## src/rtl/bcnt_mon_if.sv

```systemverilog
// bcnt_mon_if: sample/event bundle between a counter source and the bcnt_mon monitor
// master drives in_vld/in_val/clr and reads the monitor results; slave is the monitor side.
interface bcnt_mon_if #(parameter int CNT_W = 8);
    logic             in_vld;
    logic [3:0]       in_val;
    logic             clr;
    logic             locked;
    logic             dir;
    logic             err_pulse;
    logic             wrap_pulse;
    logic [CNT_W-1:0] err_cnt;
    logic [CNT_W-1:0] wrap_cnt;
    modport master (
        output in_vld, in_val, clr,
        input  locked, dir, err_pulse, wrap_pulse, err_cnt, wrap_cnt
    );
    modport slave (
        input  in_vld, in_val, clr,
        output locked, dir, err_pulse, wrap_pulse, err_cnt, wrap_cnt
    );
endinterface

```

## src/rtl/bcnt_mon.sv

```systemverilog
// bcnt_mon: locks onto the direction of a 4-bit up/down counter and flags step errors and wraps
// clk, rst        : clock, synchronous active-high reset
// bus.in_vld/val  : qualified sample of the observed counter
// bus.clr         : synchronous clear of err_cnt/wrap_cnt
// bus.locked/dir  : tracking status and direction (0 up, 1 down), registered
// bus.err_pulse/wrap_pulse, err_cnt/wrap_cnt : event flags and saturating counters, registered
module bcnt_mon #(
    parameter int LOCK_N = 2,
    parameter int CNT_W  = 8
) (
    input logic       clk,
    input logic       rst,
    bcnt_mon_if.slave bus
);
    typedef enum logic [1:0] {IDLE, SYNC, LOCK} state_t;
    localparam logic [2:0] LOCK_M = 3'(LOCK_N);
    state_t           state, state_n;
    logic [3:0]       prev, prev_n;
    logic [2:0]       match, match_n;
    logic             cand, cand_n;
    logic             locked_n, dir_n, err_n, wrap_n;
    logic [CNT_W-1:0] err_cnt_n, wrap_cnt_n;
    logic             step_up, step_dn, hit, is_wrap;
    assign step_up = bus.in_val == prev + 4'd1;
    assign step_dn = bus.in_val == prev - 4'd1;
    assign hit     = bus.dir ? step_dn : step_up;
    assign is_wrap = bus.dir ? prev == 4'd0 : prev == 4'd15;
    always_ff @(posedge clk) begin
        if (rst) begin
            state          <= IDLE;
            prev           <= '0;
            match          <= '0;
            cand           <= 1'b0;
            bus.locked     <= 1'b0;
            bus.dir        <= 1'b0;
            bus.err_pulse  <= 1'b0;
            bus.wrap_pulse <= 1'b0;
            bus.err_cnt    <= '0;
            bus.wrap_cnt   <= '0;
        end else begin
            state          <= state_n;
            prev           <= prev_n;
            match          <= match_n;
            cand           <= cand_n;
            bus.locked     <= locked_n;
            bus.dir        <= dir_n;
            bus.err_pulse  <= err_n;
            bus.wrap_pulse <= wrap_n;
            bus.err_cnt    <= err_cnt_n;
            bus.wrap_cnt   <= wrap_cnt_n;
        end
    end
    always_comb begin
        state_n = state;
        prev_n  = prev;
        match_n = match;
        cand_n  = cand;
        if (bus.in_vld) begin
            prev_n = bus.in_val;
            if (state == IDLE) begin
                match_n = '0;
                state_n = SYNC;
            end else if (state == SYNC) begin
                cand_n  = step_up ? 1'b0 : step_dn ? 1'b1 : cand;
                // a step only extends the run if it continues the same direction
                match_n = !(step_up || step_dn) ? 3'd0 :
                          (match != 3'd0 && cand == cand_n) ? match + 3'd1 : 3'd1;
                if (match_n == LOCK_M) state_n = LOCK;
            end else if (!hit) begin
                match_n = '0;
                state_n = SYNC;
            end
        end
    end
    always_comb begin
        locked_n   = bus.locked;
        dir_n      = bus.dir;
        err_n      = 1'b0;
        wrap_n     = 1'b0;
        err_cnt_n  = bus.err_cnt;
        wrap_cnt_n = bus.wrap_cnt;
        if (bus.in_vld && state == SYNC && state_n == LOCK) begin
            locked_n = 1'b1;
            dir_n    = cand_n;
        end
        if (bus.in_vld && state == LOCK) begin
            err_n    = !hit;
            wrap_n   = hit && is_wrap;
            locked_n = hit;
        end
        if (err_n && bus.err_cnt != '1) err_cnt_n = bus.err_cnt + 1'b1;
        if (wrap_n && bus.wrap_cnt != '1) wrap_cnt_n = bus.wrap_cnt + 1'b1;
        if (bus.clr) begin
            err_cnt_n  = '0;
            wrap_cnt_n = '0;
        end
    end
endmodule

```

## src/flat_wrapper.sv

```systemverilog
// flat-port wrapper written by rule: the top's interface ports become plain ports
module bcnt_mon_flat 
#(
    parameter int LOCK_N = 2,
    parameter int CNT_W  = 8
)
  (clk, rst, bus_in_vld, bus_in_val, bus_clr, bus_locked, bus_dir, bus_err_pulse, bus_wrap_pulse, bus_err_cnt, bus_wrap_cnt);
  bcnt_mon_if #(.CNT_W(CNT_W)) bus_i ();
  input logic clk;
  input logic rst;
  input wire logic [$bits(bus_i.in_vld)-1:0] bus_in_vld;
  input wire logic [$bits(bus_i.in_val)-1:0] bus_in_val;
  input wire logic [$bits(bus_i.clr)-1:0] bus_clr;
  output wire logic [$bits(bus_i.locked)-1:0] bus_locked;
  output wire logic [$bits(bus_i.dir)-1:0] bus_dir;
  output wire logic [$bits(bus_i.err_pulse)-1:0] bus_err_pulse;
  output wire logic [$bits(bus_i.wrap_pulse)-1:0] bus_wrap_pulse;
  output wire logic [$bits(bus_i.err_cnt)-1:0] bus_err_cnt;
  output wire logic [$bits(bus_i.wrap_cnt)-1:0] bus_wrap_cnt;
  assign bus_i.in_vld = bus_in_vld;
  assign bus_i.in_val = bus_in_val;
  assign bus_i.clr = bus_clr;
  assign bus_locked = bus_i.locked;
  assign bus_dir = bus_i.dir;
  assign bus_err_pulse = bus_i.err_pulse;
  assign bus_wrap_pulse = bus_i.wrap_pulse;
  assign bus_err_cnt = bus_i.err_cnt;
  assign bus_wrap_cnt = bus_i.wrap_cnt;
  bcnt_mon #(.LOCK_N(LOCK_N), .CNT_W(CNT_W)) u_core (.clk(clk), .rst(rst), .bus(bus_i));
endmodule
```

## config.mk

```make
export PLATFORM = asap7
export DESIGN_NAME = bcnt_mon_flat
export DESIGN_NICKNAME = d
export VERILOG_FILES = /design/src/rtl/bcnt_mon_if.sv /design/src/rtl/bcnt_mon.sv /design/src/flat_wrapper.sv
export SDC_FILE = /design/constraint.sdc
export NUM_CORES = 1
export LEC_CHECK = 0
export BUFFER_PORTS_ARGS = -buffer_cell BUFx2_ASAP7_75t_R
export CORE_AREA = 1 1 7.5 7.7
export CORNER = TC
export DETAILED_ROUTE_END_ITERATION = 7
export DIE_AREA = 0 0 8.5 8.7
export PLACE_DENSITY = 0.87
export SYNTH_ARGS = -nofsm -noshare
export SYNTH_HDL_FRONTEND = slang
export SYNTH_SLANG_ARGS = --single-unit
```

## constraint.sdc

```tcl
# times in ps, capacitances in fF
create_clock -name clk -period 730 [get_ports clk]
set_clock_uncertainty 20 [all_clocks]
set_input_delay 146 -clock clk [delete_from_list [all_inputs] [get_ports clk]]
set_output_delay 146 -clock clk [all_outputs]
set_load 5 [all_outputs]
```

==> results of run 1 <==
[routing by layer]
metal  up-vias  GRT usage, %
M4          15          3.79
M3          75          13.7
M6           0             0
M5           0          2.09
M2         868          15.0
M1         724             -
M7           -             0
[worst max-delay path, cell delays in order]
cell     delay (ps)
BUFx2            17
XOR2x2           40
AND4x1           33
OA33x2           37
AOI22x1          27
OR5x2            68
OR4x1            40
AND3x2           18
[flip-flops by register name (all words and copies together), names as in the netlist]
name                   count
u_core.cand                1
u_core.bus.wrap_pulse      1
u_core.bus.wrap_cnt        8
u_core.match               3
u_core.bus.locked          1
u_core.bus.dir             1
u_core.state               2
u_core.bus.err_pulse       1
u_core.prev                4
u_core.bus.err_cnt         8
[cell usage after synthesis (all sizes together), types with 4 or more instances]
cell,count
OA21,6
OA211,6
NOR2,11
DFFHQN,30
XNOR2,5
OR4,7
OR2,7
BUF,8
NOR3,4
AND4,5
AND2,10
NAND2,13
INV,28
OR3,14
OAI21,6
AO21,7
AND3,13
[per-stage QoR]
| step | power (uW) | setup WS (ps) | cell area (um^2) | util, % | hold WS (ps) |
|---|---|---|---|---|---|
| floorplan | 62.0 | 303 | 24.7 | - | 31.6 |
| global placement | 62.6 | 275 | 27.3 | 65.6 | 33.2 |
| detailed placement | 62.7 | 271 | 27.3 | 65.6 | 35.6 |
| CTS | 91.8 | 329 | 28.0 | 67.3 | 35.1 |
| global route | 94.1 | 323 | 28.0 | 67.3 | 35.9 |
| finish | 91.5 | 325 | 28.0 | 67.3 | 34.0 |
[power by group through the flow]
stage / Sequential [uW] / Combinational, uW / Clock [uW]
final: 50.2 / 10.4 / 30.9
after global routing: 50.3 / 10.9 / 32.9
after CTS: 50.2 / 10.4 / 31.1
after detailed placement: 52.3 / 10.4 / 0
after global placement: 52.3 / 10.3 / 0
after floorplan: 51.4 / 10.5 / 0
[final cells by class]
| cell class | instances | area [um^2] | share of cell area, % |
|---|---|---|---|
| repair buffers | 27 | 1.97 | 7.02 |
| inverters | 28 | 1.24 | 4.42 |
| clock buffers | 8 | 0.714 | 2.55 |
| multi-input cells | 132 | 14.0 | 49.8 |
| flip-flops and latches | 30 | 8.75 | 31.2 |
| well taps | 48 | 1.40 | 4.99 |
[kinds of logic (layout without fill, tap and decap cells)]
kind of cell	after synthesis	count (layout)	synth area share, %
AOI/OAI and AO/OA	37	37	17.7
and+or+nand+nor	87	87	33.4
xor gates and xnor gates	8	8	5.37
buffers and inverters	36	63	8.14
DFF	30	30	35.4
[worst paths after layout]
path | endpoint | slack (ps) | cells after the start
max | u_core.bus.wrap_cnt[4] | 325 | 8
min | u_core.bus.wrap_cnt[7] | 34 | 1
max reg2reg | u_core.bus.err_cnt[3] | 348 | 7
min reg2reg | u_core.bus.wrap_cnt[7] | 34 | 1
==> metrics.md, run 1 <==
| Metric | Value |
|---|---|
| Status | `finished clean` |
| Final max-slew violation count | `0` |
| Final hold vios | `0` |
| Mapped cell area | `24.7 um^2` |
| Port Buffers | `27` |
| RD Place Congestion | `~0.5` |
| Setup violators final | `0` |
| HP Start | `u_core.bus.wrap_cnt[7]` |
| Vias/cell | `around 6.2` |
| Share of cells above drive strength 1 | `between 30% and 40%` |
| Clk Latency, worst-skew pair | `50 ps` |
| RSZ-0062 raised after global routing | `no` |
| Cell Rows | `24` |
| Fill cells | `between 200 and 250` |
| Clock sink count | `30` |
| Crit Reg-Reg Startpoint | `u_core.prev[0]` |
| Routed WL | `just under 400 um` |
| Most frequent cells in the layout | `BUFx2, DFFHQNx1, INVx1` |
| Crit path launch type | `input pin` |
| DIE WIDTH | `8.50 um` |
| WP data required | `756 ps` |
| Worst-Margin Slew | `around 100 ps` |
| Yosys warns | `1` |
| CTS max path bufs | `2` |
| Overall Global Routing Usage | `7.04%` |
| Routed M2 length | `roughly 160 um` |
| Final nets | `~230` |
| TritonRoute pass-1 iters | `2` |
| Synth Net Count | `just over 200` |
| Top Layer Used | `M5` |
| Root buffer cell | `BUFx2` |
| Post-Syn Area per Cell | `0.125 um^2` |
| Critical Path AT | `430 ps` |
| Post-DRT Antenna Nets | `0` |
| DIE AREA | `between 70 and 80 um^2` |
| Detailed Place HPWL | `~310 um` |
| Cell type contributing the most total cell area after synthesis | `DFFHQNx1` |
| Placed cell count | `about 270` |
| Mapped Cells | `198` |
| Vias in the first global route | `between 1,500 and 2,000` |
| Synth async-reset ratio | `0%` |
| Routed wl M4 | `roughly 43 um` |
| Nature of the critical path endpoint | `flip-flop` |
| Final period util | `a little under three fifths` |
| Sw Share | `about a quarter` |
| Max cap viols | `0` |
| Crit Path Max Fanout | `6` |
| Crit path kind | `in2reg` |
| Final cell count without fillers | `~270` |
| CTS buffer count | `5` |
| Sw power | `between 20 and 25 uW` |
| Achievable Freq | `between 2 and 2.5 GHz` |
| First-pass GRT wire length | `about 670 um` |
| Synth area leaders | `DFFHQNx1, OR3x1, INVx1, NAND2x1, AND3x1` |
| Post-CTS Setup Inserts | `0` |
| Max-slew headroom | `68.2%` |
| Hold crit path type | `reg2reg` |
| Clock Power Share | `around a third` |
| N_diodes | `0` |
| Crit path launch | `bus_in_val[3]` |
| M3 WL | `around 180 um` |
| Power Dens Cells | `about 3300 nW/um^2` |
| Post-CTS sizing | `0` |
| Min Tclk post-route | `about 400 ps` |
| Routed WL per cell | `about 1.4 um` |
| Layout area overhead | `13.4%` |
| Commonest non-fill, non-tap cell in the layout | `BUFx2` |
| Setup TNS | `0 ps` |
| Synth Flop Type | `DFFHQNx1` |
| Number of synthesized register bits | `30` |
| Internal | `67.9 uW` |
| Largest net degree at the start of global routing | `13` |
| Die H | `a little under 9 um` |
| Initial core utilization | `between 50% and 60%` |
| Post-synth cell types | `36` |
| Congestion Overflow GR | `0` |
| Seq/Total Area, Yosys | `35.4%` |
| Peak VDD IR | `around 0.00080 V` |
| DRC errors left | `0` |
| DRT iter0 DRCs | `33` |
| IO Count | `28` |
| Post-synth top area share | `around 35%` |
| Static leakage | `around 0.025 uW` |
| Sequential power share | `54.9%` |
| Htree depth | `2` |
| Clock-pin slew on the worst setup and hold paths | `just under 30 ps` |
| Logic gate share of total power | `between 10 and 15%` |
| Core box area | `~42 um^2` |
| CTS tree | `built` |
| Hold-fix buffers at CTS | `0` |
| Via count | `1,682` |
Note: power is estimated with default switching activity, not from simulation.
==> inputs of run 2 (changes only) <==
ABC_AREA = 1   (was not set)
CORE_AREA = 1 1 8.6 8.8   (was 1 1 7.5 7.7)
DIE_AREA = 0 0 9.6 9.8   (was 0 0 8.5 8.7)
PLACE_DENSITY = 0.82   (was 0.87)
clock period = 420 ps   (was 730 ps; I/O delays follow)
==> run 2 against run 1 <==
  * Final cell count rose by 26%
  * Die area rose by 27%
  * Worst setup slack worse by 290 ps
  * Sequential power up 74%
  * Sequential share of layout area fell by 6.9 points
  * First-iteration DRC count shrank 67%
  * Synthesized cell count rose by 30%
  * Clock-buffer cell count shrank 1
  * Wire length grew 25%
  * Highest routed layer unchanged
==> metrics.md, run 2 <==
| Metric | Value |
|---|---|
| Crit path kind | `reg2reg` |
| TritonRoute pass-1 iters | `3 (+1)` |
| DIE WIDTH | `9.60 um (+13%)` |
| DIE AREA | `94.1 um^2 (+27%)` |
| Synth async-reset ratio | `0% (unchanged)` |
| Final max-slew violation count | `0 (unchanged)` |
| Achievable Freq | `roughly 2.6 GHz` |
| Slack of the worst reg-to-reg path | `35 ps (-313 ps)` |
| Post-synth cell types | `27 (-25%)` |
| First-pass GRT wire length | `848 um (+27%)` |
| Max-slew headroom | `46.3% (-22 points)` |
| Critical Path AT | `401 ps (-29 ps)` |
| Final period util | `91.7%` |
| Clk Latency, worst-skew pair | `51 ps (about the same)` |
| Setup violators final | `0 (unchanged)` |
| Synth top cells by count | `INVx1, NAND2x1, DFFHQNx1` |
| Final nets | `296 (+28%)` |
| Internal | `129 uW (+90%)` |
| Sequential power share | `48.2% (-6.7 points)` |
| Crit-path cells | `NOR2x2, NAND2x2, NAND2x1, AOI21x1, NOR2x2, OAI21x1, INVx2, NOR2x2, NAND2x2, INVx6, NAND3x1, AOI21x1` |
| Via count | `2,040 (+21%)` |
| Crit Path Max Fanout | `10 (+4)` |
| Sw Share | `28.8% (+3.0 points)` |
| Most frequent cells in the layout | `INVx1, NAND2x1, BUFx2` |
| Power Dens Cells | `5030 nW/um^2 (+54%)` |
| Min Tclk post-route | `385 ps` |
| Static leakage | `0.0312 uW (+24%)` |
| RSZ-0062 raised after global routing | `no` |
| Worst-Margin Slew | `172 ps (+70.0 ps)` |
| Largest regs | `u_core.bus.err_cnt x8, u_core.bus.wrap_cnt x8, u_core.prev x4` |
| Mapped cell area | `32.4 um^2 (+31%)` |
| Post-CTS sizing | `0 (unchanged)` |
| Cell Rows | `28 (+17%)` |
| Vias in the first global route | `2,028 (+25%)` |
| WP data required | `436 ps (-320 ps)` |
| Crit path max-delay cell type | `DFFHQNx1` |
| RD Place Congestion | `0.529 (+8.0%)` |
| Post-Syn Area per Cell | `0.126 um^2 (+0.65%)` |
| Overall Global Routing Usage | `6.98% (-0.063 points)` |
| Vias/cell | `5.93 (-3.7%)` |
| DP Worst Slack | `41.3 ps (-230 ps)` |
| Synth Flop Type | `DFFHQNx1` |
| CTS tree | `built` |
| Peak VDD IR | `0.00122 V (+52%)` |
| Layout area overhead | `11.1%` |
| Cell type contributing the most total cell area after synthesis | `DFFHQNx1` |
| DRC errors left | `0 (unchanged)` |
| Post-CTS Setup Inserts | `0 (unchanged)` |
| Final WS setup | `34.8 ps (-291 ps)` |
| DRT iter0 DRCs | `11 (-67%)` |
| Crit-path max cell delay | `97 ps (+29 ps)` |
| Clock-pin slew on the worst setup and hold paths | `29 ps (about the same)` |
| Clock sink count | `30 (unchanged)` |
| Port Buffers | `27 (unchanged)` |
| Detailed Place HPWL | `395 um (+26%)` |
| Congestion Overflow GR | `0 (unchanged)` |
| Routed WL per cell | `1.43 um (-0.60%)` |
| Routed WL | `491 um (+25%)` |
| Max cap viols | `0 (unchanged)` |
| Nature of the critical path endpoint | `flip-flop` |
| CTS buffer count | `5 (unchanged)` |
| Post-synth top area share | `27.0% (-8.4 points)` |
| N_diodes | `0 (unchanged)` |
| Hold-fix buffers at CTS | `0 (unchanged)` |
| Htree depth | `2 (unchanged)` |
| Yosys warns | `1 (unchanged)` |
| Initial core utilization | `56.7% (-2.6 points)` |
| Most common cell on crit path | `NOR2x2` |
| Synth Net Count | `266 (+29%)` |
| Sw power | `52.2 uW (+120%)` |
| Hold crit path type | `in2reg` |
| Logic gate share of total power | `17.7% (+6.3 points)` |
| Crit path launch type | `flip-flop` |
| CTS max path bufs | `2 (unchanged)` |
| Largest net degree at the start of global routing | `15 (+2)` |
| Die H | `9.80 um (+13%)` |
| Core box area | `57.2 um^2 (+37%)` |
| Synth area leaders | `DFFHQNx1, AOI21x1, OAI21x1, NAND2x1, XOR2x2` |
| Clock Power Share | `34.1% (+0.4 points)` |
| Share of cells above drive strength 1 | `30.2% (-4.0 points)` |
| Mapped Cells | `258 (+30%)` |
| Post-DRT Antenna Nets | `0 (unchanged)` |
| Root buffer cell | `BUFx2` |
| Status | `finished clean` |
| IO Count | `28 (unchanged)` |
| Final hold vios | `0 (unchanged)` |
| Seq/Total Area, Yosys | `27.0% (-8.4 points)` |
| Number of synthesized register bits | `30 (unchanged)` |
| Setup TNS | `0 ps (unchanged)` |
-- run 2: cell count changes after synthesis, moves of 6 or more --
cell,before,now
AOI21x1,3,28
NAND2x1,13,33
OAI21x1,6,25
OR3x1,14,0
NOR2x1,11,24
XOR2x2,3,15
NAND3x1,0,11
NOR2x2,0,7
AND2x2,10,4
AND3x1,11,5
INVx1,27,33
INVx2,1,7
-- run 2: path summary, 6_finish.rpt --
| kind | cells past startpoint | end | from |
|---|---|---|---|
| max | 12 | u_core.bus.wrap_cnt[6] | u_core.prev[1] |
| max reg2reg | 12 | u_core.bus.wrap_cnt[6] | u_core.prev[1] |
| min | 2 | u_core.match[2] | rst |
| min reg2reg | 3 | u_core.bus.err_cnt[2] | u_core.bus.err_cnt[2] |
-- run 2: per-stage QoR --
stage	instances	area [um^2]	power [uW]	utilization (%)	hold WS [ps]
final	344	36.0	181	63.0	35.6
after detailed placement	337	35.2	123	61.7	49.5
after floorplan	258	32.4	121	-	50.9
after global routing	344	36.0	186	63.0	33.9
after CTS	344	36.0	182	63.0	35.0
after global placement	337	35.2	123	61.7	49.2
-- run 2: cell families (layout without fill, tap and decap cells) --
group	count (synthesis)	in the layout	synth area share [%]
xor+xnor	19	19	9.54
buf+inv	48	78	9.27
flops	30	30	27.0
compound gates	69	69	24.1
simple gates	92	92	30.1
-- run 2: final cells by class --
type,instances,area (um^2)
tap,56,1.63
sequential,30,8.75
inverter,41,1.97
fill,315,21.1
timing repair buffer,30,2.23
multi-input combinational,180,20.7
clock buffer,7,0.773
-- run 2: critical path, delay by kind of cell, from the launching register on --
kind	cells	cell delay [ps]
and+or+nand+nor	7	159
DFF	1	97
AOI/OAI and AO/OA	3	51
buffers and inverters	2	38
-- run 2: power groups by stage --
stage          clock network, uW  registers [uW]  logic, uW
2_1_floorplan                  0            90.0       31.4
3_3_place_gp                   0            91.0       31.8
3_5_place_dp                   0            91.0       32.1
4_1_cts                     62.6            87.3       32.1
5_1_grt                     65.1            87.4       33.6
6_report                    61.7            87.3       32.0
-- run 2: layer usage --
metal / wire [um] / vias to the layer above / track usage (%)
M5: 15 / 0 / 2.41
M4: 46 / 23 / 2.64
M3: 248 / 73 / 14.1
M1: - / 868 / -
M7: 0 / - / 0
M2: 180 / 1076 / 14.8
M6: 0 / 0 / 0
==> inputs of run 3 (changes only) <==
CORE_AREA = 1 1 8.4 8.6   (was 1 1 8.6 8.8)
DIE_AREA = 0 0 9.4 9.6   (was 0 0 9.6 9.8)
PLACE_DENSITY = 0.86   (was 0.82)
clock period = 443 ps   (was 420 ps; I/O delays follow)
==> run 3 against run 2 <==
  * Sequential power fell by 4.1%
  * Register-to-register slack improved by 13 ps
  * Via count grew 0.93%
  * Critical path type unchanged
  * Largest cell class unchanged
==> metrics.md, run 3 (synthesis gave the netlist of run 2 again) <==
| Metric | Value |
|---|---|
| RD Place Congestion | `0.526 (-0.62%)` |
| Final period util | `89.2% (-2.5 points)` |
| Critical Path AT | `411 ps (+10 ps)` |
| Clk Latency, worst-skew pair | `51 ps (about the same)` |
| Vias in the first global route | `2,028 (unchanged)` |
| Post-CTS Setup Inserts | `0 (unchanged)` |
| Vias/cell | `6.02 (+1.5%)` |
| Most frequent cells in the layout | `INVx1, NAND2x1, BUFx2` |
| Worst hold margin | `40.6 ps (+4.98 ps)` |
| Max-slew headroom | `47.5% (+1.1 points)` |
| Post-DRT Antenna Nets | `0 (unchanged)` |
| Nature of the critical path endpoint | `flip-flop` |
| Port Buffers | `27 (unchanged)` |
| WP data required | `459 ps (+23 ps)` |
| Post-CTS sizing | `0 (unchanged)` |
| Area after DPL | `35.2 um^2 (-0.17%)` |
| Clock-pin slew on the worst setup and hold paths | `31 ps (+2 ps)` |
| Power Dens Cells | `4770 nW/um^2 (-5.2%)` |
| Achievable Freq | `2.53 GHz (-2.5%)` |
| Final hold vios | `0 (unchanged)` |
| Hold-fix buffers at CTS | `0 (unchanged)` |
| Multi-input gate area | `20.7 um^2 (unchanged)` |
| Detailed Place HPWL | `392 um (-0.84%)` |
| Post-route design area | `36.0 um^2 (-0.16%)` |
| Fill cells | `297 (-5.7%)` |
| Initial core utilization | `60.5% (+3.8 points)` |
| CTS tree | `built` |
| Crit path kind | `reg2reg` |
| Hold crit path type | `in2reg` |
| Largest regs | `u_core.bus.err_cnt x8, u_core.bus.wrap_cnt x8, u_core.prev x4` |
| TritonRoute pass-1 iters | `3 (unchanged)` |
| Static leakage | `0.0312 uW (+0.22%)` |
| Sequential cell area | `8.75 um^2 (unchanged)` |
| Die H | `9.60 um (-2.0%)` |
| Share of cells above drive strength 1 | `30.2% (unchanged)` |
| Final cell count without fillers | `342 (-0.58%)` |
| Routed M2 length | `188 um (+4.4%)` |
| Root buffer cell | `BUFx2` |
| Min Tclk post-route | `395 ps (+9.88 ps)` |
| Final max-slew violation count | `0 (unchanged)` |
| Crit Path Max Fanout | `10 (unchanged)` |
| Congestion Overflow GR | `0 (unchanged)` |
| N_diodes | `0 (unchanged)` |
| Cell Rows | `27 (-3.6%)` |
| Worst-Margin Slew | `168 ps (-3.65 ps)` |
| DIE AREA | `90.2 um^2 (-4.1%)` |
| CTS buffer count | `5 (unchanged)` |
| Setup TNS | `0 ps (unchanged)` |
| Largest net degree at the start of global routing | `15 (unchanged)` |
| Routed wl M4 | `36 um (-22%)` |
| CTS max path bufs | `2 (unchanged)` |
| Overall Global Routing Usage | `7.12% (+0.14 points)` |
| IO Count | `28 (unchanged)` |
| Htree depth | `2 (unchanged)` |
| Placed cell count | `335 (-0.59%)` |
| Layout area overhead | `10.9%` |
| DRC errors left | `0 (unchanged)` |
| Clock sink count | `30 (unchanged)` |
| Crit path launch type | `flip-flop` |
| M3 WL | `245 um (-1.2%)` |
| Setup violators final | `0 (unchanged)` |
| DRT iter0 DRCs | `22 (+11)` |
| Core box area | `53.5 um^2 (-6.3%)` |
| DIE WIDTH | `9.40 um (-2.1%)` |
| Routed WL per cell | `1.42 um (-0.85%)` |
| RSZ-0062 raised after global routing | `no` |
| Max cap viols | `0 (unchanged)` |
| Final nets | `296 (unchanged)` |
| Routed WL | `484 um (-1.4%)` |
| First-pass GRT wire length | `834 um (-1.7%)` |
| Status | `finished clean` |
| Via count | `2,059 (+0.93%)` |
| Peak VDD IR | `0.00111 V (-9.1%)` |
==> run 3: critical path, stage by stage, from the launching register on <==
cell and delay (ps):
DFFHQNx1 103, NOR2x2 49, NAND2x2 27, NAND2x1 13, AOI21x1 18, NOR2x2 19
OAI21x1 20, INVx2 15, NOR2x2 14, NAND2x2 28, INVx6 23, NAND3x1 13
AOI21x1 13
==> run 3: metal layers <==
layer | track usage (%) | vias up | share of wire [%]
M2 | 15.2 | 1088 | 39
M3 | 15.0 | 85 | 51
M4 | 2.46 | 17 | 7.4
M6 | 0 | 0 | 0
M1 | - | 869 | -
M7 | 0 | - | 0
M5 | 1.75 | 0 | 2.7
==> run 3: cell type report <==
cell class                 count  area share [%]
tap                           54            4.38
sequential                    30            24.3
inverter                      41            5.47
clock buffer                   7            2.15
timing repair buffer          30            6.20
multi-input combinational    180            57.5
==> run 3: worst paths after layout <==
check	end	cells after the start	slack [ps]	startpoint
worst max-delay path	u_core.bus.wrap_cnt[3]	12	48	u_core.prev[0]
worst min-delay path	u_core.match[2]	2	41	rst
worst max register to register	u_core.bus.wrap_cnt[3]	12	48	u_core.prev[0]
worst min register to register	u_core.bus.locked	3	48	u_core.bus.locked
==> run 3: stage by stage <==
step | total power [uW] | setup slack, ps | util (%)
after floorplan | 115 | 101 | -
after global placement | 116 | 57.9 | 65.7
after detailed placement | 116 | 50.1 | 65.7
after CTS | 172 | 48.0 | 67.2
after global routing | 175 | 29.4 | 67.2
final | 171 | 48.0 | 67.2
==> run 3: report_power, final <==
| group | total (uW) | switching [uW] | internal (uW) |
|---|---|---|---|
| combinational | 29.2 | 18.2 | 11.0 |
| clock | 58.5 | 28.2 | 30.3 |
| sequential | 83.7 | 2.89 | 80.8 |
